### src/rtl/matmul_operand_loader.sv
// matmul_operand_loader: serial-to-parallel operand feeder for the matmul array multiplier.
// Assembles A (LEFT_SIZE x MIDDLE_SIZE), then B (MIDDLE_SIZE x RIGHT_SIZE), from a valid/ready
// element stream, then holds mm_en until mm_done.
// Build option: define MATLOAD_B_COLMAJOR_EN to accept B in column-major order.
module matmul_operand_loader #(
    parameter int unsigned LEFT_SIZE   = 2,
    parameter int unsigned MIDDLE_SIZE = 3,
    parameter int unsigned RIGHT_SIZE  = 4,
    parameter int unsigned DATA_W      = 32
) (
    input  logic                                           clk,
    input  logic                                           rst,
    input  logic                                           s_valid,
    output logic                                           s_ready,
    input  logic [DATA_W-1:0]                              s_data,
    input  logic                                           s_last,
    output logic [LEFT_SIZE-1:0][MIDDLE_SIZE-1:0][DATA_W-1:0] mat_a,
    output logic [MIDDLE_SIZE-1:0][RIGHT_SIZE-1:0][DATA_W-1:0] mat_b,
    output logic                                           mm_en,
    input  logic                                           mm_done,
    output logic                                           busy,
    output logic                                           err
);

    localparam int unsigned LW = (LEFT_SIZE > 1) ? $clog2(LEFT_SIZE) : 1;
    localparam int unsigned MW = (MIDDLE_SIZE > 1) ? $clog2(MIDDLE_SIZE) : 1;
    localparam int unsigned RW = (RIGHT_SIZE > 1) ? $clog2(RIGHT_SIZE) : 1;

    typedef enum logic [1:0] {StLoadA, StLoadB, StRun} state_e;

    state_e state_q, state_d;

    // Separate per-matrix counters so each index is exactly as wide as its array dimension
    logic [LW-1:0] a_row_q, a_row_d;
    logic [MW-1:0] a_col_q, a_col_d;
    logic [MW-1:0] b_row_q, b_row_d;
    logic [RW-1:0] b_col_q, b_col_d;

    logic [LEFT_SIZE-1:0][MIDDLE_SIZE-1:0][DATA_W-1:0]  mat_a_q;
    logic [MIDDLE_SIZE-1:0][RIGHT_SIZE-1:0][DATA_W-1:0] mat_b_q;
    logic                                               err_q;

    logic xfer;
    logic a_col_last, a_row_last, a_done;
    logic b_row_last, b_col_last, b_done;
    logic frame_bad;

    assign xfer       = s_valid && s_ready;
    assign a_col_last = (a_col_q == MW'(MIDDLE_SIZE - 1));
    assign a_row_last = (a_row_q == LW'(LEFT_SIZE - 1));
    assign a_done     = a_row_last && a_col_last;
    assign b_row_last = (b_row_q == MW'(MIDDLE_SIZE - 1));
    assign b_col_last = (b_col_q == RW'(RIGHT_SIZE - 1));
    // Final B element is the bottom-right corner in either arrival order
    assign b_done     = b_row_last && b_col_last;

    // s_last must coincide exactly with the final B transfer
    assign frame_bad  = xfer && (s_last != ((state_q == StLoadB) && b_done));

    // State register
    always_ff @(posedge clk) begin
        if (rst) begin
            state_q <= StLoadA;
        end else begin
            state_q <= state_d;
        end
    end

    // Next-state decode
    always_comb begin
        state_d = state_q;
        unique case (state_q)
            StLoadA: if (xfer && a_done) state_d = StLoadB;
            StLoadB: if (xfer && b_done) state_d = StRun;
            StRun:   if (mm_done)        state_d = StLoadA;
            default:                     state_d = StLoadA;
        endcase
    end

    // Output decode: all outputs depend on state only
    always_comb begin
        s_ready = 1'b0;
        mm_en   = 1'b0;
        busy    = 1'b0;
        unique case (state_q)
            StLoadA, StLoadB: s_ready = 1'b1;
            StRun: begin
                mm_en = 1'b1;
                busy  = 1'b1;
            end
            default: ;
        endcase
    end

    // Element position counters; each wraps to zero after its matrix completes
    always_comb begin
        a_row_d = a_row_q;
        a_col_d = a_col_q;
        b_row_d = b_row_q;
        b_col_d = b_col_q;
        if (xfer && (state_q == StLoadA)) begin
            if (a_col_last) begin
                a_col_d = '0;
                a_row_d = a_row_last ? '0 : a_row_q + LW'(1);
            end else begin
                a_col_d = a_col_q + MW'(1);
            end
        end
        if (xfer && (state_q == StLoadB)) begin
`ifdef MATLOAD_B_COLMAJOR_EN
            if (b_row_last) begin
                b_row_d = '0;
                b_col_d = b_col_last ? '0 : b_col_q + RW'(1);
            end else begin
                b_row_d = b_row_q + MW'(1);
            end
`else
            if (b_col_last) begin
                b_col_d = '0;
                b_row_d = b_row_last ? '0 : b_row_q + MW'(1);
            end else begin
                b_col_d = b_col_q + RW'(1);
            end
`endif
        end
    end

    // Counter registers
    always_ff @(posedge clk) begin
        if (rst) begin
            a_row_q <= '0;
            a_col_q <= '0;
            b_row_q <= '0;
            b_col_q <= '0;
        end else begin
            a_row_q <= a_row_d;
            a_col_q <= a_col_d;
            b_row_q <= b_row_d;
            b_col_q <= b_col_d;
        end
    end

    // Operand arrays: written one element per transfer, otherwise held
    always_ff @(posedge clk) begin
        if (rst) begin
            mat_a_q <= '0;
            mat_b_q <= '0;
        end else if (xfer) begin
            if (state_q == StLoadA) begin
                mat_a_q[a_row_q][a_col_q] <= s_data;
            end else if (state_q == StLoadB) begin
                mat_b_q[b_row_q][b_col_q] <= s_data;
            end
        end
    end

    // Sticky framing error, cleared only by reset
    always_ff @(posedge clk) begin
        if (rst) begin
            err_q <= 1'b0;
        end else if (frame_bad) begin
            err_q <= 1'b1;
        end
    end

    assign mat_a = mat_a_q;
    assign mat_b = mat_b_q;
    assign err   = err_q;

endmodule
### config.mk
export PLATFORM = asap7
export DESIGN_NAME = matmul_operand_loader
export DESIGN_NICKNAME = d
export VERILOG_FILES = /design/src/rtl/matmul_operand_loader.sv
export SDC_FILE = /design/constraint.sdc
export NUM_CORES = 1
export LEC_CHECK = 0
export ABC_AREA = 1
export BUFFER_PORTS_ARGS = -buffer_cell BUFx4_ASAP7_75t_R
export CORE_ASPECT_RATIO = 1.2
export CORE_UTILIZATION = 51
export CORNER = WC
export CTS_CLUSTER_SIZE = 20
export DETAILED_ROUTE_END_ITERATION = 8
export PLACE_DENSITY = 0.79
export SYNTH_ARGS = -nofsm -noshare
export SYNTH_HDL_FRONTEND = slang
export SYNTH_SLANG_ARGS = --single-unit
### constraint.sdc
# times in ps, capacitances in fF
create_clock -name clk -period 409 [get_ports clk]
set_input_delay 20.45 -clock clk [delete_from_list [all_inputs] [get_ports clk]]
set_output_delay 20.45 -clock clk [all_outputs]
set_load 0.5 [all_outputs]
==> results of run 1 <==
-- routing by layer --
| layer | share of wire, % | track usage (%) |
|---|---|---|
| M7 | 0 | 0 |
| M6 | 0 | 0 |
| M5 | 3.8 | 3.273 |
| M4 | 14 | 5.880 |
| M3 | 46 | 28.15 |
| M2 | 36 | 33.89 |
-- cell families after synthesis --
kind of cell / synth area share (%)
AOI/OAI and AO/OA: 26.50
buffers and inverters: 12.47
DFF: 44.48
and+or+nand+nor: 16.55
-- sequential cells by signal, summed over array words and instances, names as in the netlist --
name and flops:
mat_b 384, b_col_q 2, state_q 2, err 1
mat_a 192, a_col_q 2, a_row_last 1, b_row_q 2
-- power by group through the flow --
stage               sequential (mW)  combinational [mW]  clock [mW]
finish                         1.36               0.212       0.932
global route                   1.36               0.220       0.970
CTS                            1.36               0.211       0.933
detailed placement             1.41               0.195           0
global placement               1.41               0.194           0
floorplan                      1.41               0.141           0
-- worst reg2reg max path: stages (launching register included) --
cell                  delay (ps)
DFFHQNx1_ASAP7_75t_R          92
NAND2x2_ASAP7_75t_R           41
NOR2x2_ASAP7_75t_R            36
NAND2x2_ASAP7_75t_R           41
INVx6_ASAP7_75t_R             30
NAND2x2_ASAP7_75t_R           33
BUFx12f_ASAP7_75t_R           39
OAI21x1_ASAP7_75t_R           47
NOR2x1_ASAP7_75t_R            21
-- final cells by class --
cell class / instances / share of cell area, %
flip-flops and latches: 586 / 36.42
multi-input cells: 1661 / 35.27
repair buffers: 854 / 18.27
inverters: 635 / 5.975
clock buffers: 47 / 2.486
well taps: 222 / 1.379
clock inverters: 3 / 0.1864
repair inverters: 1 / 0.01864
-- cell usage after synthesis --
cell type             number
BUFx6f_ASAP7_75t_R         6
BUFx2_ASAP7_75t_R        225
DFFHQNx1_ASAP7_75t_R     586
NAND2x1_ASAP7_75t_R       12
BUFx3_ASAP7_75t_R         23
AOI21x1_ASAP7_75t_R      358
NOR2x2_ASAP7_75t_R         3
AO21x1_ASAP7_75t_R       292
AOI211x1_ASAP7_75t_R      31
INVx1_ASAP7_75t_R        634
BUFx4_ASAP7_75t_R          8
OAI21x1_ASAP7_75t_R      161
OA21x2_ASAP7_75t_R       101
NOR2x1_ASAP7_75t_R       235
AND2x4_ASAP7_75t_R         1
NOR3x1_ASAP7_75t_R         1
NAND2x2_ASAP7_75t_R        8
INVx2_ASAP7_75t_R          1
AND2x2_ASAP7_75t_R       198
AND3x1_ASAP7_75t_R         4
OR3x1_ASAP7_75t_R        256
-- repair_timing --
action                                  CTS  global route
gates resized for setup                   5            25
hold endpoints to repair                295             1
hold buffers                            109             1
cloned                                    0             5
endpoints found under the setup margin   54           243
pin swaps                                 0             8
setup buffers                             1            13
-- worst paths after layout --
| check | start | end | depth (start not counted) |
|---|---|---|---|
| min | s_data[27] | mat_b[155]$_SDFFE_PP0P_ | 5 |
| min reg2reg | mat_b[382]$_SDFFE_PP0P_ | mat_b[382]$_SDFFE_PP0P_ | 1 |
| max | state_q[1]$_SDFFE_PP0P_ | mat_b[102]$_SDFFE_PP0P_ | 8 |
| max reg2reg | state_q[1]$_SDFFE_PP0P_ | mat_b[102]$_SDFFE_PP0P_ | 8 |
-- metrics by stage --
step	cell area (sq um)	TNS, ps	hold WS, ps	utilization, %
after floorplan	385.4	-632.5	46.45	-
after global placement	446.0	0	72.28	59.52
after detailed placement	446.0	-13.61	74.24	59.52
after CTS	466.7	-0.8208	0.3276	62.29
after global routing	469.3	-273.9	1.661	62.63
final	469.3	0	8.023	62.63
==> flow_results.org, run 1 <==
** Outcome
- The run finished with clean final reports.

** Synth
- Avg Inst Size Synth :: 0.1222 sq um
- Synthesis produced a netlist with a net count of about 3,200.
- By area the synthesized netlist is led by DFFHQNx1_ASAP7_75t_R 44%, AOI21x1_ASAP7_75t_R 11%, INVx1_ASAP7_75t_R 7.2%.
- For this run, the number of Yosys warnings is 1.
- Number of different library cells in the post-synthesis netlist :: 21
- Part of the Yosys area used for sequential elements :: approximately 44%
- Cell type with the highest aggregate area in the netlist :: DFFHQNx1_ASAP7_75t_R
- Yosys top cell area share :: 44.48%
- Flop and latch count out of synthesis :: slightly below 600
- Combined area of all synthesized cells :: 384.2 sq um
- Synthesis handed over a netlist of 3,144 instances.

** Placed design
- Detailed placement ended at an HPWL of between 7 and 8 mm.
- Final weighted congestion in routability-driven placement :: roughly 0.59
- After detailed placement, the design holds a cell count of between 3,000 and 4,000.
- Input and output buffers added on the ports amount to 616.
- Setup slack after placement :: -2.188 ps

** Clock tree
- Clock network latency to the later pin of the worst-skew pair :: 134 ps
- TritonCTS built the clock tree.
- Sink Count :: ~590
- Number of clock buffers inserted by TritonCTS :: 35
- Number of H-tree levels :: 2
- In this run the deepest clock path goes through 3 buffers.
- Clock slew at the register clock pins of the worst setup and hold paths :: 25 ps
- Cell at the root of the clock tree :: BUFx8_ASAP7_75t_R

** Routing
- After detailed routing, the number of vias per cell comes to 7.305.
- DRT antenna net count :: 0
- DR vias :: 29,280
- In this run, the number of DRC markers left after iteration 0 of detailed routing was between 700 and 800.
- For this block, the routed nets add up to 10.95 mm of wire.
- Total iterations of the first detailed-routing run :: 4
- Routed len/inst :: 2.732 microns
- Wire segments on M4 add up to ~1.6 mm in the final route.
- Wire segments on M3 add up to between 5 and 6 mm in the final route.
- M2 wire length :: 3.909 mm
- In the routed design, unresolved DRC markers number 0.

** GRT
- Overall Global Routing Usage :: 14.52%
- Number of global-route vias before repair :: roughly 26,000
- Maximum number of pins on one net before global-route repair :: 97
- Remaining Overflow, GRT :: 0
- Global-route wire length before repair :: 15.71 mm

** Cells and area
- Antenna cells :: 0
- The library cells used most frequently in the layout, excluding fill and tap cells, are 625 x INVx1_ASAP7_75t_R, 617 x BUFx4_ASAP7_75t_R, 585 x DFFHQNx1_ASAP7_75t_R, 358 x AOI21x1_ASAP7_75t_R, 292 x AO21x1_ASAP7_75t_R.
- Number of fill cells in the layout :: roughly 3,800
- Area taken by multi-input logic gates :: between 150 and 200 sq um
- Most common cell after layout, fill and taps aside :: INVx1_ASAP7_75t_R
- Reg area :: ~170 sq um
- Compared with the post-synthesis result, the final layout area differs by 22.15%.
- Share of final-layout standard cells stronger than drive strength 1 :: 32.45%
- # nets final :: 3,811
- For this run, the number of standard cells in the final layout without fillers is 4,009.

** Job
- Max-cap violations in this run came to 0.

** Worst setup path
- The worst setup path is launched from a flop.
- The worst setup path is of the reg -> reg kind.
- The worst setup path is captured at a flop.
- Setup slack of the worst register-to-register path :: around 3.2 ps
- Critical path cell sequence :: NAND2x2 -> NOR2x2 -> NAND2x2 -> INVx6 -> NAND2x2 -> BUFx12f -> OAI21x1 -> NOR2x1
- In this run the worst path has a maximum fanout of 33.
- Required time worst endpoint :: 515 ps
- Among the stages of the critical path, the cell type that occurs most often is NAND2x2_ASAP7_75t_R.
- For this run, the slowest stage of the critical path takes 92 ps.
- The largest individual stage delay along the critical path comes from the cell DFFHQNx1_ASAP7_75t_R.
- The critical path contains buffers and inverters numbering 2 combined.
- Data on the critical path arrives at its endpoint at 512 ps.
- The cell family contributing the most delay on the critical path is simple AND/OR/NAND/NOR gates.

** Power
- Power comes to 2.506 mW.
- Clock group share of total power :: 37.2%
- VDD sags by at most 2.690 mV.
- Dividing total power by cell area gives a power density of 5341 nW/um^2.
- Combinational cells account for 8.4% of the total power.
- Static Leak :: 7949 nW
- The analysis attributes to net switching a power of between 0.6 and 0.7 mW.
- Cell internal power was estimated by the tool at around 1.9 mW.
- Net switching is 24.13% of the power.
- Portion of total power attributed to sequential cells :: 54.3%

** STA
- The worst path meets setup with 3.162 ps of slack.
- Final Setup Violations :: 0
- Tmin final :: 405.8 ps
- Achievable clock frequency :: 2.464 GHz
- The final hold violation count was 0.
- Period Utilization, post-route :: 99.23%
- At the pin with the least slew margin, the transition time is 272.5 ps.
- Final clock skew :: approximately 14 ps
- Final-report max-slew violation count :: 0
- In this run the tightest slew margin relative to its limit is roughly 15%.
- RSZ-0062 raised after global routing :: yes

** Die
- For this design the top-level I/O count stands at 617.
- Height of the chip :: 32.07 microns
- In this run the core area contains 111 standard-cell rows.
- Area enclosed by the die boundary :: a little under 900 sq um
- The floorplan step set the die width to 27.05 microns.
- The core region is between 700 and 800 sq um.
- The initial utilization of the core area, before any placement, comes to 51.27%.

** Min path
- Hold Crit Class :: in -> reg
Note: power is estimated with default switching activity, not from simulation.
==> run 2, diff against run 1 <==
--- a/config.mk
+++ b/config.mk
@@ -8,11 +8,12 @@
 export ABC_AREA = 1
 export BUFFER_PORTS_ARGS = -buffer_cell BUFx4_ASAP7_75t_R
 export CORE_ASPECT_RATIO = 1.2
-export CORE_UTILIZATION = 51
+export CORE_UTILIZATION = 52
 export CORNER = WC
+export CTS_BUF_LIST = BUFx4_ASAP7_75t_R
 export CTS_CLUSTER_SIZE = 20
 export DETAILED_ROUTE_END_ITERATION = 8
-export PLACE_DENSITY = 0.79
+export PLACE_DENSITY = 0.87
 export SYNTH_ARGS = -nofsm -noshare
 export SYNTH_HDL_FRONTEND = slang
 export SYNTH_SLANG_ARGS = --single-unit
==> run 2 against run 1 <==
Compared with the run above:
- the flow now finishes with violations (setup timing)
- die area down 1.8%
- maximum frequency down 1.7%
- critical path depth down 1
- final cell count up 3.8%
- worst setup slack worse by 7.0 ps
- hold slack better by 5.8 ps
- core utilization up 2.7 points
- non-clock buffer count up 48
- register-to-register slack worse by 7 ps
- largest cell class unchanged
==> flow_results.org, run 2 (synthesis gave the netlist of run 1 again) <==
** Worst setup path
- Most prevalent standard cell on the critical path :: NAND2x2_ASAP7_75t_R (unchanged)
- The cell with the largest stage delay on the worst path is DFFHQNx1_ASAP7_75t_R (unchanged).
- Worst Path Class, Setup :: reg -> reg (unchanged)
- Peak fanout along the critical path :: 46 (was 33)
- Critical path cell sequence :: NAND2x2 -> NOR2x2 -> NAND2x2 -> INVx4 -> BUFx6f -> AO21x1 -> AOI21x1 (was NAND2x2 -> NOR2x2 -> NAND2x2 -> INVx6 -> NAND2x2 -> BUFx12f -> OAI21x1 -> NOR2x1)
- Required time worst endpoint :: 541 ps (was 515 ps)
- Arrival time of data at the critical path endpoint :: 545 ps (was 512 ps)
- The endpoint type of the worst setup path is a flop (unchanged).
- The worst stage delay on the critical path is 95 ps (was 92 ps).
- Crit path buffers/inverters :: 2 (unchanged)
- Delay-heaviest family, CP :: simple AND/OR/NAND/NOR gates (unchanged)
- The sort of element at the start of the critical path is a flop (unchanged).

** Routing
- The count of nets left with antenna violations after detail routing came to 0 (unchanged).
- Routed len/inst :: 2.666 microns (was 2.732 microns)
- Routed wire length on M4 :: 1.761 mm (was 1.582 mm)
- Residual DRC count :: 0 (unchanged)
- Total M3 wirelength after detailed routing :: 5.155 mm (was 5.048 mm)
- The DRC violation total after the first TritonRoute iteration was 707 (was 704).
- M2 wire length :: 3.764 mm (was 3.909 mm)
- The total vias in the final route was 30,390 (was 29,280).
- Final WL :: 11.09 mm (was 10.95 mm)
- The number of iterations in the first detailed-routing pass is 6 (was 4).
- The ratio of routed vias to standard cells is 7.305 (about the same).

** Cells and area
- The post-route standard cell area excluding fillers was 476.4 sq um (was 469.3 sq um).
- The flip-flop count of the largest register, all copies and words added is 384 (unchanged).
- The core utilization of the finished layout came to 65.31% (was 62.63%).
- # nets final :: 3,920 (was 3,811)
- The antenna diode count was 0 (unchanged).
- The most common cell after layout, fill and taps aside is BUFx4_ASAP7_75t_R (was INVx1_ASAP7_75t_R).
- Share of final-layout standard cells stronger than drive strength 1 :: 35.19% (was 32.45%)
- Commonest cells after routing, fill and taps aside: 751 x BUFx4_ASAP7_75t_R, 624 x INVx1_ASAP7_75t_R, 585 x DFFHQNx1_ASAP7_75t_R, 358 x AOI21x1_ASAP7_75t_R, 292 x AO21x1_ASAP7_75t_R (was 625 x INVx1_ASAP7_75t_R, 617 x BUFx4_ASAP7_75t_R, 585 x DFFHQNx1_ASAP7_75t_R, 358 x AOI21x1_ASAP7_75t_R, 292 x AO21x1_ASAP7_75t_R).
- The relative area change from synthesis to final layout came to 24.01% (was 22.15%).
- The total of fill cells in the finished design is 3,408 (was 3,805).

** Die
- Number of placement rows :: 109 (was 111)
- The horizontal die dimension came to 26.81 microns (was 27.05 microns).
- The die span in y was 31.77 microns (was 32.07 microns).
- The area of the core was 729.5 sq um (was 749.3 sq um).
- The die footprint was 851.9 sq um (was 867.5 sq um).
- The top-level I/O count was 617 (unchanged).
- Initial Utilization :: 52.67% (was 51.27%)

** Clock tree
- Sink Count :: 586 (unchanged)
- The clock tree root buffer cell is BUFx4_ASAP7_75t_R (was BUFx8_ASAP7_75t_R).
- The maximum count of clock buffers along a single path was 3 (unchanged).
- The clock latency at the later pin of the worst-skew pair was 165 ps (was 134 ps).
- Number of H-tree levels :: 3 (was 2)
- Clock tree from TritonCTS :: built (unchanged)
- The number of buffers added by the clock tree synthesis step came to 97 (was 35).
- The clock edge transition at the registers on the reported setup and hold paths is 30 ps (was 25 ps).

** Power
- The worst voltage drop across the vdd grid came to 2.297 mV (was 2.690 mV).
- Portion of total power attributed to sequential cells :: 53.7% (was 54.3%)
- Power spent charging and discharging nets :: 0.6253 mW (was 0.6048 mW)
- Internal power consumption :: 1.895 mW (was 1.894 mW)
- Combinational Power Share :: 8.5% (was 8.4%)
- The switching part of the total is 24.74% (was 24.13%).
- The total power divided by cell area was 5306 nW/um^2 (was 5341 nW/um^2).
- Clock group share of total power :: 37.7% (was 37.2%)
- Static Leak :: 8040 nW (was 7949 nW)

** Placed design
- Final weighted congestion in routability-driven placement :: 0.5883 (unchanged)
- The post-place setup slack was -7.016 ps (was -2.188 ps).
- DPL Wire Length :: 7.458 mm (was 7.468 mm)
- The number of input and output port buffers inserted came to 616 (unchanged).
- The instance area at placement is 447.1 sq um (was 446.0 sq um).

** GRT
- The pin count of the biggest net entering global routing is 77 (was 97).
- The number of global-route vias before repair was 27,410 (was 25,800).
- Global-route wire length before repair :: 16.06 mm (was 15.71 mm)
- Remaining Overflow, GRT :: 0 (unchanged)
- Overall Global Routing Usage :: 15.07% (was 14.52%)

** STA
- Final-report max-slew violation count :: 0 (unchanged)
- Period Utilization, post-route :: 100.9% (was 99.23%)
- Slew at the pin with the worst max-slew slack :: 294.1 ps (was 272.5 ps)
- The worst slew slack as a fraction of its limit is 8.099% (was 14.84%).
- Post-Route Hold Slack :: 13.83 ps (was 8.023 ps)
- Number of endpoints with negative hold slack in the final report :: 0 (unchanged)
- RSZ-0062 raised after global routing :: yes (unchanged)
- The post-layout minimum cycle time came to 412.8 ps (was 405.8 ps).
- Post-layout worst setup margin :: -3.792 ps (was 3.162 ps)
- Final clock skew :: 13.38 ps (was 14.10 ps)
- Achievable clock frequency :: 2.423 GHz (was 2.464 GHz)
- The number of setup violations in the final report was 26 (was 0).
- Fin Setup TNS :: -35.99 ps (was 0 ps)

** Job
- Number of violations of the max-capacitance limit :: 0 (unchanged)

** Outcome
- Violations in the final reports :: setup timing
- Status: complete, but fails checks (was finished, final reports clean).

** Min path
- Hold Crit Class :: in -> reg (unchanged)
[run 2: per-layer routing]
layer	track usage, %	share of wire, %
M7	0	0
M6	0	0
M5	3.825	3.7
M4	6.287	16
M3	29.41	46
M2	34.28	34
[run 2: area by class of cell]
class                      instances  area [sq um]  share of cell area (%)
sequential                       586         170.9                   35.87
multi-input combinational       1661         165.6                   34.77
timing repair buffer             902         90.34                   18.96
inverter                         635         28.01                   5.879
clock buffer                     135         13.78                   2.892
tap                              218         6.357                   1.334
clock inverter                    23         1.400                  0.2938
[run 2: worst register-to-register path, stage by stage, from the launching register on]
cell and delay (ps):
DFFHQNx1_ASAP7_75t_R 95, NAND2x2_ASAP7_75t_R 42, NOR2x2_ASAP7_75t_R 40, NAND2x2_ASAP7_75t_R 36, INVx4_ASAP7_75t_R 20, BUFx6f_ASAP7_75t_R 43, AO21x1_ASAP7_75t_R 85, AOI21x1_ASAP7_75t_R 18
[run 2: final timing paths]
kind	start	to	slack, ps	depth (start not counted)
hold / removal	s_data[30]	mat_b[190]$_SDFFE_PP0P_	14	6
setup reg to reg	state_q[1]$_SDFFE_PP0P_	mat_b[68]$_SDFFE_PP0P_	-4	7
hold reg to reg	mat_b[356]$_SDFFE_PP0P_	mat_b[356]$_SDFFE_PP0P_	87	1
setup / recovery	state_q[1]$_SDFFE_PP0P_	mat_b[68]$_SDFFE_PP0P_	-4	7
[run 2: timing repair]
item,in CTS,in global routing
hold endpoints to repair,482,14
gates cloned,0,4
pin swaps,0,35
hold buffers,134,5
endpoints found under the setup margin,110,304
setup buffers,2,19
[run 2: through the flow]
stage,cells,total power [mW]
floorplan,3144,1.547
global placement,3838,1.600
detailed placement,3838,1.601
CTS,4132,2.518
global route,4160,2.580
finish,4160,2.528
[run 2: power groups by stage]
stage / combinational [mW] / clock, mW / sequential, mW
3_5_place_dp: 0.194 / 0 / 1.41
5_1_grt: 0.224 / 0.999 / 1.36
2_1_floorplan: 0.141 / 0 / 1.41
6_report: 0.216 / 0.954 / 1.36
4_1_cts: 0.213 / 0.947 / 1.36
3_3_place_gp: 0.193 / 0 / 1.41
==> run 3, diff against run 2 <==
--- a/config.mk
+++ b/config.mk
@@ -13,7 +13,7 @@
 export CTS_BUF_LIST = BUFx4_ASAP7_75t_R
 export CTS_CLUSTER_SIZE = 20
 export DETAILED_ROUTE_END_ITERATION = 8
-export PLACE_DENSITY = 0.87
+export PLACE_DENSITY = 0.78
 export SYNTH_ARGS = -nofsm -noshare
 export SYNTH_HDL_FRONTEND = slang
 export SYNTH_SLANG_ARGS = --single-unit
==> run 3 against run 2 <==
Compared with the run above:
- the flow now finishes without violations
- register-to-register slack better by 7 ps
- sequential share of layout area up 0.60 points
- sequential power about the same
- clock skew down 0.48 ps
- first-iteration DRC count down 10%
- largest cell class unchanged
- global-route usage up 0.087 points
- count of clock-buffer cells in the layout down 6
- die area unchanged
- maximum frequency up 1.8%
- worst setup slack better by 7.3 ps
- largest power group unchanged
- non-clock buffer count down 66
- via count down 2.6%
==> flow_results.org, run 3 (synthesis gave the netlist of run 1 again) <==
** Outcome
- Status: finished, final reports clean (was complete, but fails checks).

** Power
- Static Leak :: 7850 nW (was 8040 nW)
- The total power divided by cell area was 5307 nW/um^2 (was 5306 nW/um^2).
- The worst voltage drop across the vdd grid is 1.901 mV (was 2.297 mV).

** Routing
- The ratio of routed vias to standard cells was 7.256 (was 7.305).
- Residual DRC count :: 0 (unchanged)
- The detailed-route wire length per cell was 2.716 microns (was 2.666 microns).
- The post-detailed-routing wire length was 11.08 mm (was 11.09 mm).
- The DRC violation total after the first TritonRoute iteration came to 635 (was 707).
- The total vias in the final route was 29,600 (was 30,390).
- The count of nets left with antenna violations after detail routing is 0 (unchanged).
- The number of iterations in the first detailed-routing pass came to 4 (was 6).

** STA
- The final hold violation count came to 0 (unchanged).
- RSZ-0062 raised after global routing :: yes (unchanged)
- Period Utilization, post-route :: 99.15% (was 100.9%)
- Tmin final :: 405.5 ps (was 412.8 ps)
- Final Setup Violations :: 0 (was 26)
- The worst slew slack as a fraction of its limit was 11.59% (was 8.099%).
- The count of final max-slew check failures came to 0 (unchanged).
- The transition time at the pin with the least slew margin came to 282.9 ps (was 294.1 ps).
- The maximum clock frequency came to 2.466 GHz (was 2.423 GHz).
- The worst setup slack after layout came to 3.458 ps (was -3.792 ps).
- The worst clock skew on the final layout came to 12.90 ps (was 13.38 ps).

** Cells and area
- Share of final-layout standard cells stronger than drive strength 1 :: 33.82% (was 35.19%)
- The relative area change from synthesis to final layout is 21.97% (was 24.01%).
- The most common cell after layout, fill and taps aside is BUFx4_ASAP7_75t_R (unchanged).
- Final Instance Area :: 468.6 sq um (was 476.4 sq um)
- Max reg flops :: 384 (unchanged)
- Commonest cells after routing, fill and taps aside :: 742 x BUFx4_ASAP7_75t_R, 624 x INVx1_ASAP7_75t_R, 585 x DFFHQNx1_ASAP7_75t_R, 358 x AOI21x1_ASAP7_75t_R, 292 x AO21x1_ASAP7_75t_R (was 751 x BUFx4_ASAP7_75t_R, 624 x INVx1_ASAP7_75t_R, 585 x DFFHQNx1_ASAP7_75t_R, 358 x AOI21x1_ASAP7_75t_R, 292 x AO21x1_ASAP7_75t_R)
- The post-layout net count was 3,855 (was 3,920).
- The antenna diode count came to 0 (unchanged).

** Worst setup path
- The cell with the largest stage delay on the worst path is DFFHQNx1_ASAP7_75t_R (unchanged).
- Peak fanout along the critical path :: 62 (was 46)
- The data arrival time at the worst-slack endpoint came to 532 ps (was 545 ps).
- The endpoint type of the worst setup path was a flop (unchanged).
- Maximum cell stage delay along the critical path :: 88 ps (was 95 ps)
- Required time worst endpoint :: 536 ps (was 541 ps)
- The sort of element at the start of the critical path was a flop (unchanged).
- Worst Path Class, Setup :: reg -> reg (unchanged)
- Critical path cell sequence :: BUFx2 -> NOR2x2 -> NAND2x2 -> BUFx8 -> OR3x1 -> AOI21x1 (was NAND2x2 -> NOR2x2 -> NAND2x2 -> INVx4 -> BUFx6f -> AO21x1 -> AOI21x1)
- The register-to-register setup slack is 3 ps (was -4 ps).

** Clock tree
- The number of buffers added by the clock tree synthesis step was 98 (was 97).
- Clock slew at the register clock pins of the worst setup and hold paths :: 27 ps (was 30 ps)
- The total number of H-tree levels is 3 (unchanged).
- The clock tree from TritonCTS was built (unchanged).
- The number of sinks handled by clock tree synthesis came to 586 (unchanged).
- The clock tree root buffer cell is BUFx4_ASAP7_75t_R (unchanged).
- Clock network latency to the later pin of the worst-skew pair :: 161 ps (was 165 ps)
- Maximum buffer depth of the clock tree :: 3 (unchanged)

** Min path
- Hold Crit Class :: in -> reg (unchanged)

** GRT
- The number of global-route vias before repair is 26,440 (was 27,410).
- Remaining Overflow, GRT :: 0 (unchanged)
- Maximum number of pins on one net before global-route repair :: 68 (was 77)
- Global-route wire length before repair :: 16.02 mm (was 16.06 mm)
- The combined global-route utilization of all metal layers was 15.16% (was 15.07%).

** Placed design
- DPL Wire Length :: 7.533 mm (was 7.458 mm)
- Final weighted congestion in routability-driven placement :: 0.5940 (was 0.5883)
- The number of input and output port buffers inserted is 616 (unchanged).
- The instance area at placement came to 444.3 sq um (was 447.1 sq um).
- The post-place setup slack was 7.710 ps (was -7.016 ps).

** Die
- Core outline area :: 729.5 sq um (unchanged)
- Height of the chip :: 31.77 microns (unchanged)
- The top-level I/O count came to 617 (unchanged).
- Die width :: 26.81 microns (unchanged)
- Area enclosed by the die boundary :: 851.9 sq um (unchanged)
- The row count was 109 (unchanged).
- Initial Utilization :: 52.67% (unchanged)

** Job
- The reported max-cap violation count is 0 (unchanged).
run 3: changes by cell type in the layout (fill, tap and decap cells not counted), moves of 2 or more:
cell,previous run,this run
BUFx2_ASAP7_75t_R,186,147
BUFx3_ASAP7_75t_R,28,21
BUFx6f_ASAP7_75t_R,51,35
BUFx4f_ASAP7_75t_R,2,4
BUFx12f_ASAP7_75t_R,9,5
BUFx4_ASAP7_75t_R,751,742
INVx2_ASAP7_75t_R,27,18
run 3: per-stage QoR:
stage	std cells	util [%]	setup TNS [ps]	power [mW]	hold WS, ps
global route	4080	64.24	-108.9	2.541	0.5795
finish	4080	64.24	0	2.487	10.42
global placement	3813	60.90	0	1.600	73.76
floorplan	3144	-	-632.5	1.547	46.45
CTS	4075	64.04	0	2.482	2.317
detailed placement	3813	60.90	0	1.601	74.14
run 3: where the power goes:
part | internal (mW) | switching [mW] | total [mW]
registers | 1.35 | 0.00650 | 1.36
clock network | 0.446 | 0.471 | 0.917
logic | 0.0709 | 0.134 | 0.211
total | 1.87 | 0.612 | 2.49
run 3: what timing repair did:
item                                    in CTS  in global routing
hold buffers                               117                  1
endpoints found under the setup margin      21                186
pin swaps                                    0                  3
endpoints found under the hold margin      415                  1
setup buffers                                1                  4
run 3: final cells by class:
type,instances,area (sq um)
Clock buffer,129,13.17
Timing Repair Buffer,836,83.63
Sequential cell,586,170.9
Fill cell,3886,260.9
Clock inverter,15,0.9331
Inverter,635,28.04
Multi-Input combinational cell,1661,165.6
Tap cell,218,6.357
run 3: routing by layer:
metal | global-route usage [%] | up-vias | wire length (microns)
M7 | 0 | - | 0
M6 | 0 | 0 | 10
M5 | 4.276 | 4 | 483
M4 | 7.139 | 431 | 1683
M3 | 28.86 | 2342 | 5027
M2 | 34.21 | 15670 | 3879
M1 | - | 11160 | -
run 3: path summary, 6_finish.rpt:
check	from	to	depth (start not counted)
setup / recovery	state_q[0]$_SDFFE_PP0P_	mat_b[87]$_SDFFE_PP0P_	6
hold reg to reg	err$_SDFFE_PP0P_	err$_SDFFE_PP0P_	1
hold / removal	s_data[21]	mat_a[181]$_SDFFE_PP0P_	5
setup reg to reg	state_q[0]$_SDFFE_PP0P_	mat_b[87]$_SDFFE_PP0P_	6
run 3: critical path, delay by kind of cell, from the launching register on:
family	cells	cell delay, ps
flops	1	88
compound gates	1	20
simple gates	3	125
buf+inv	2	105
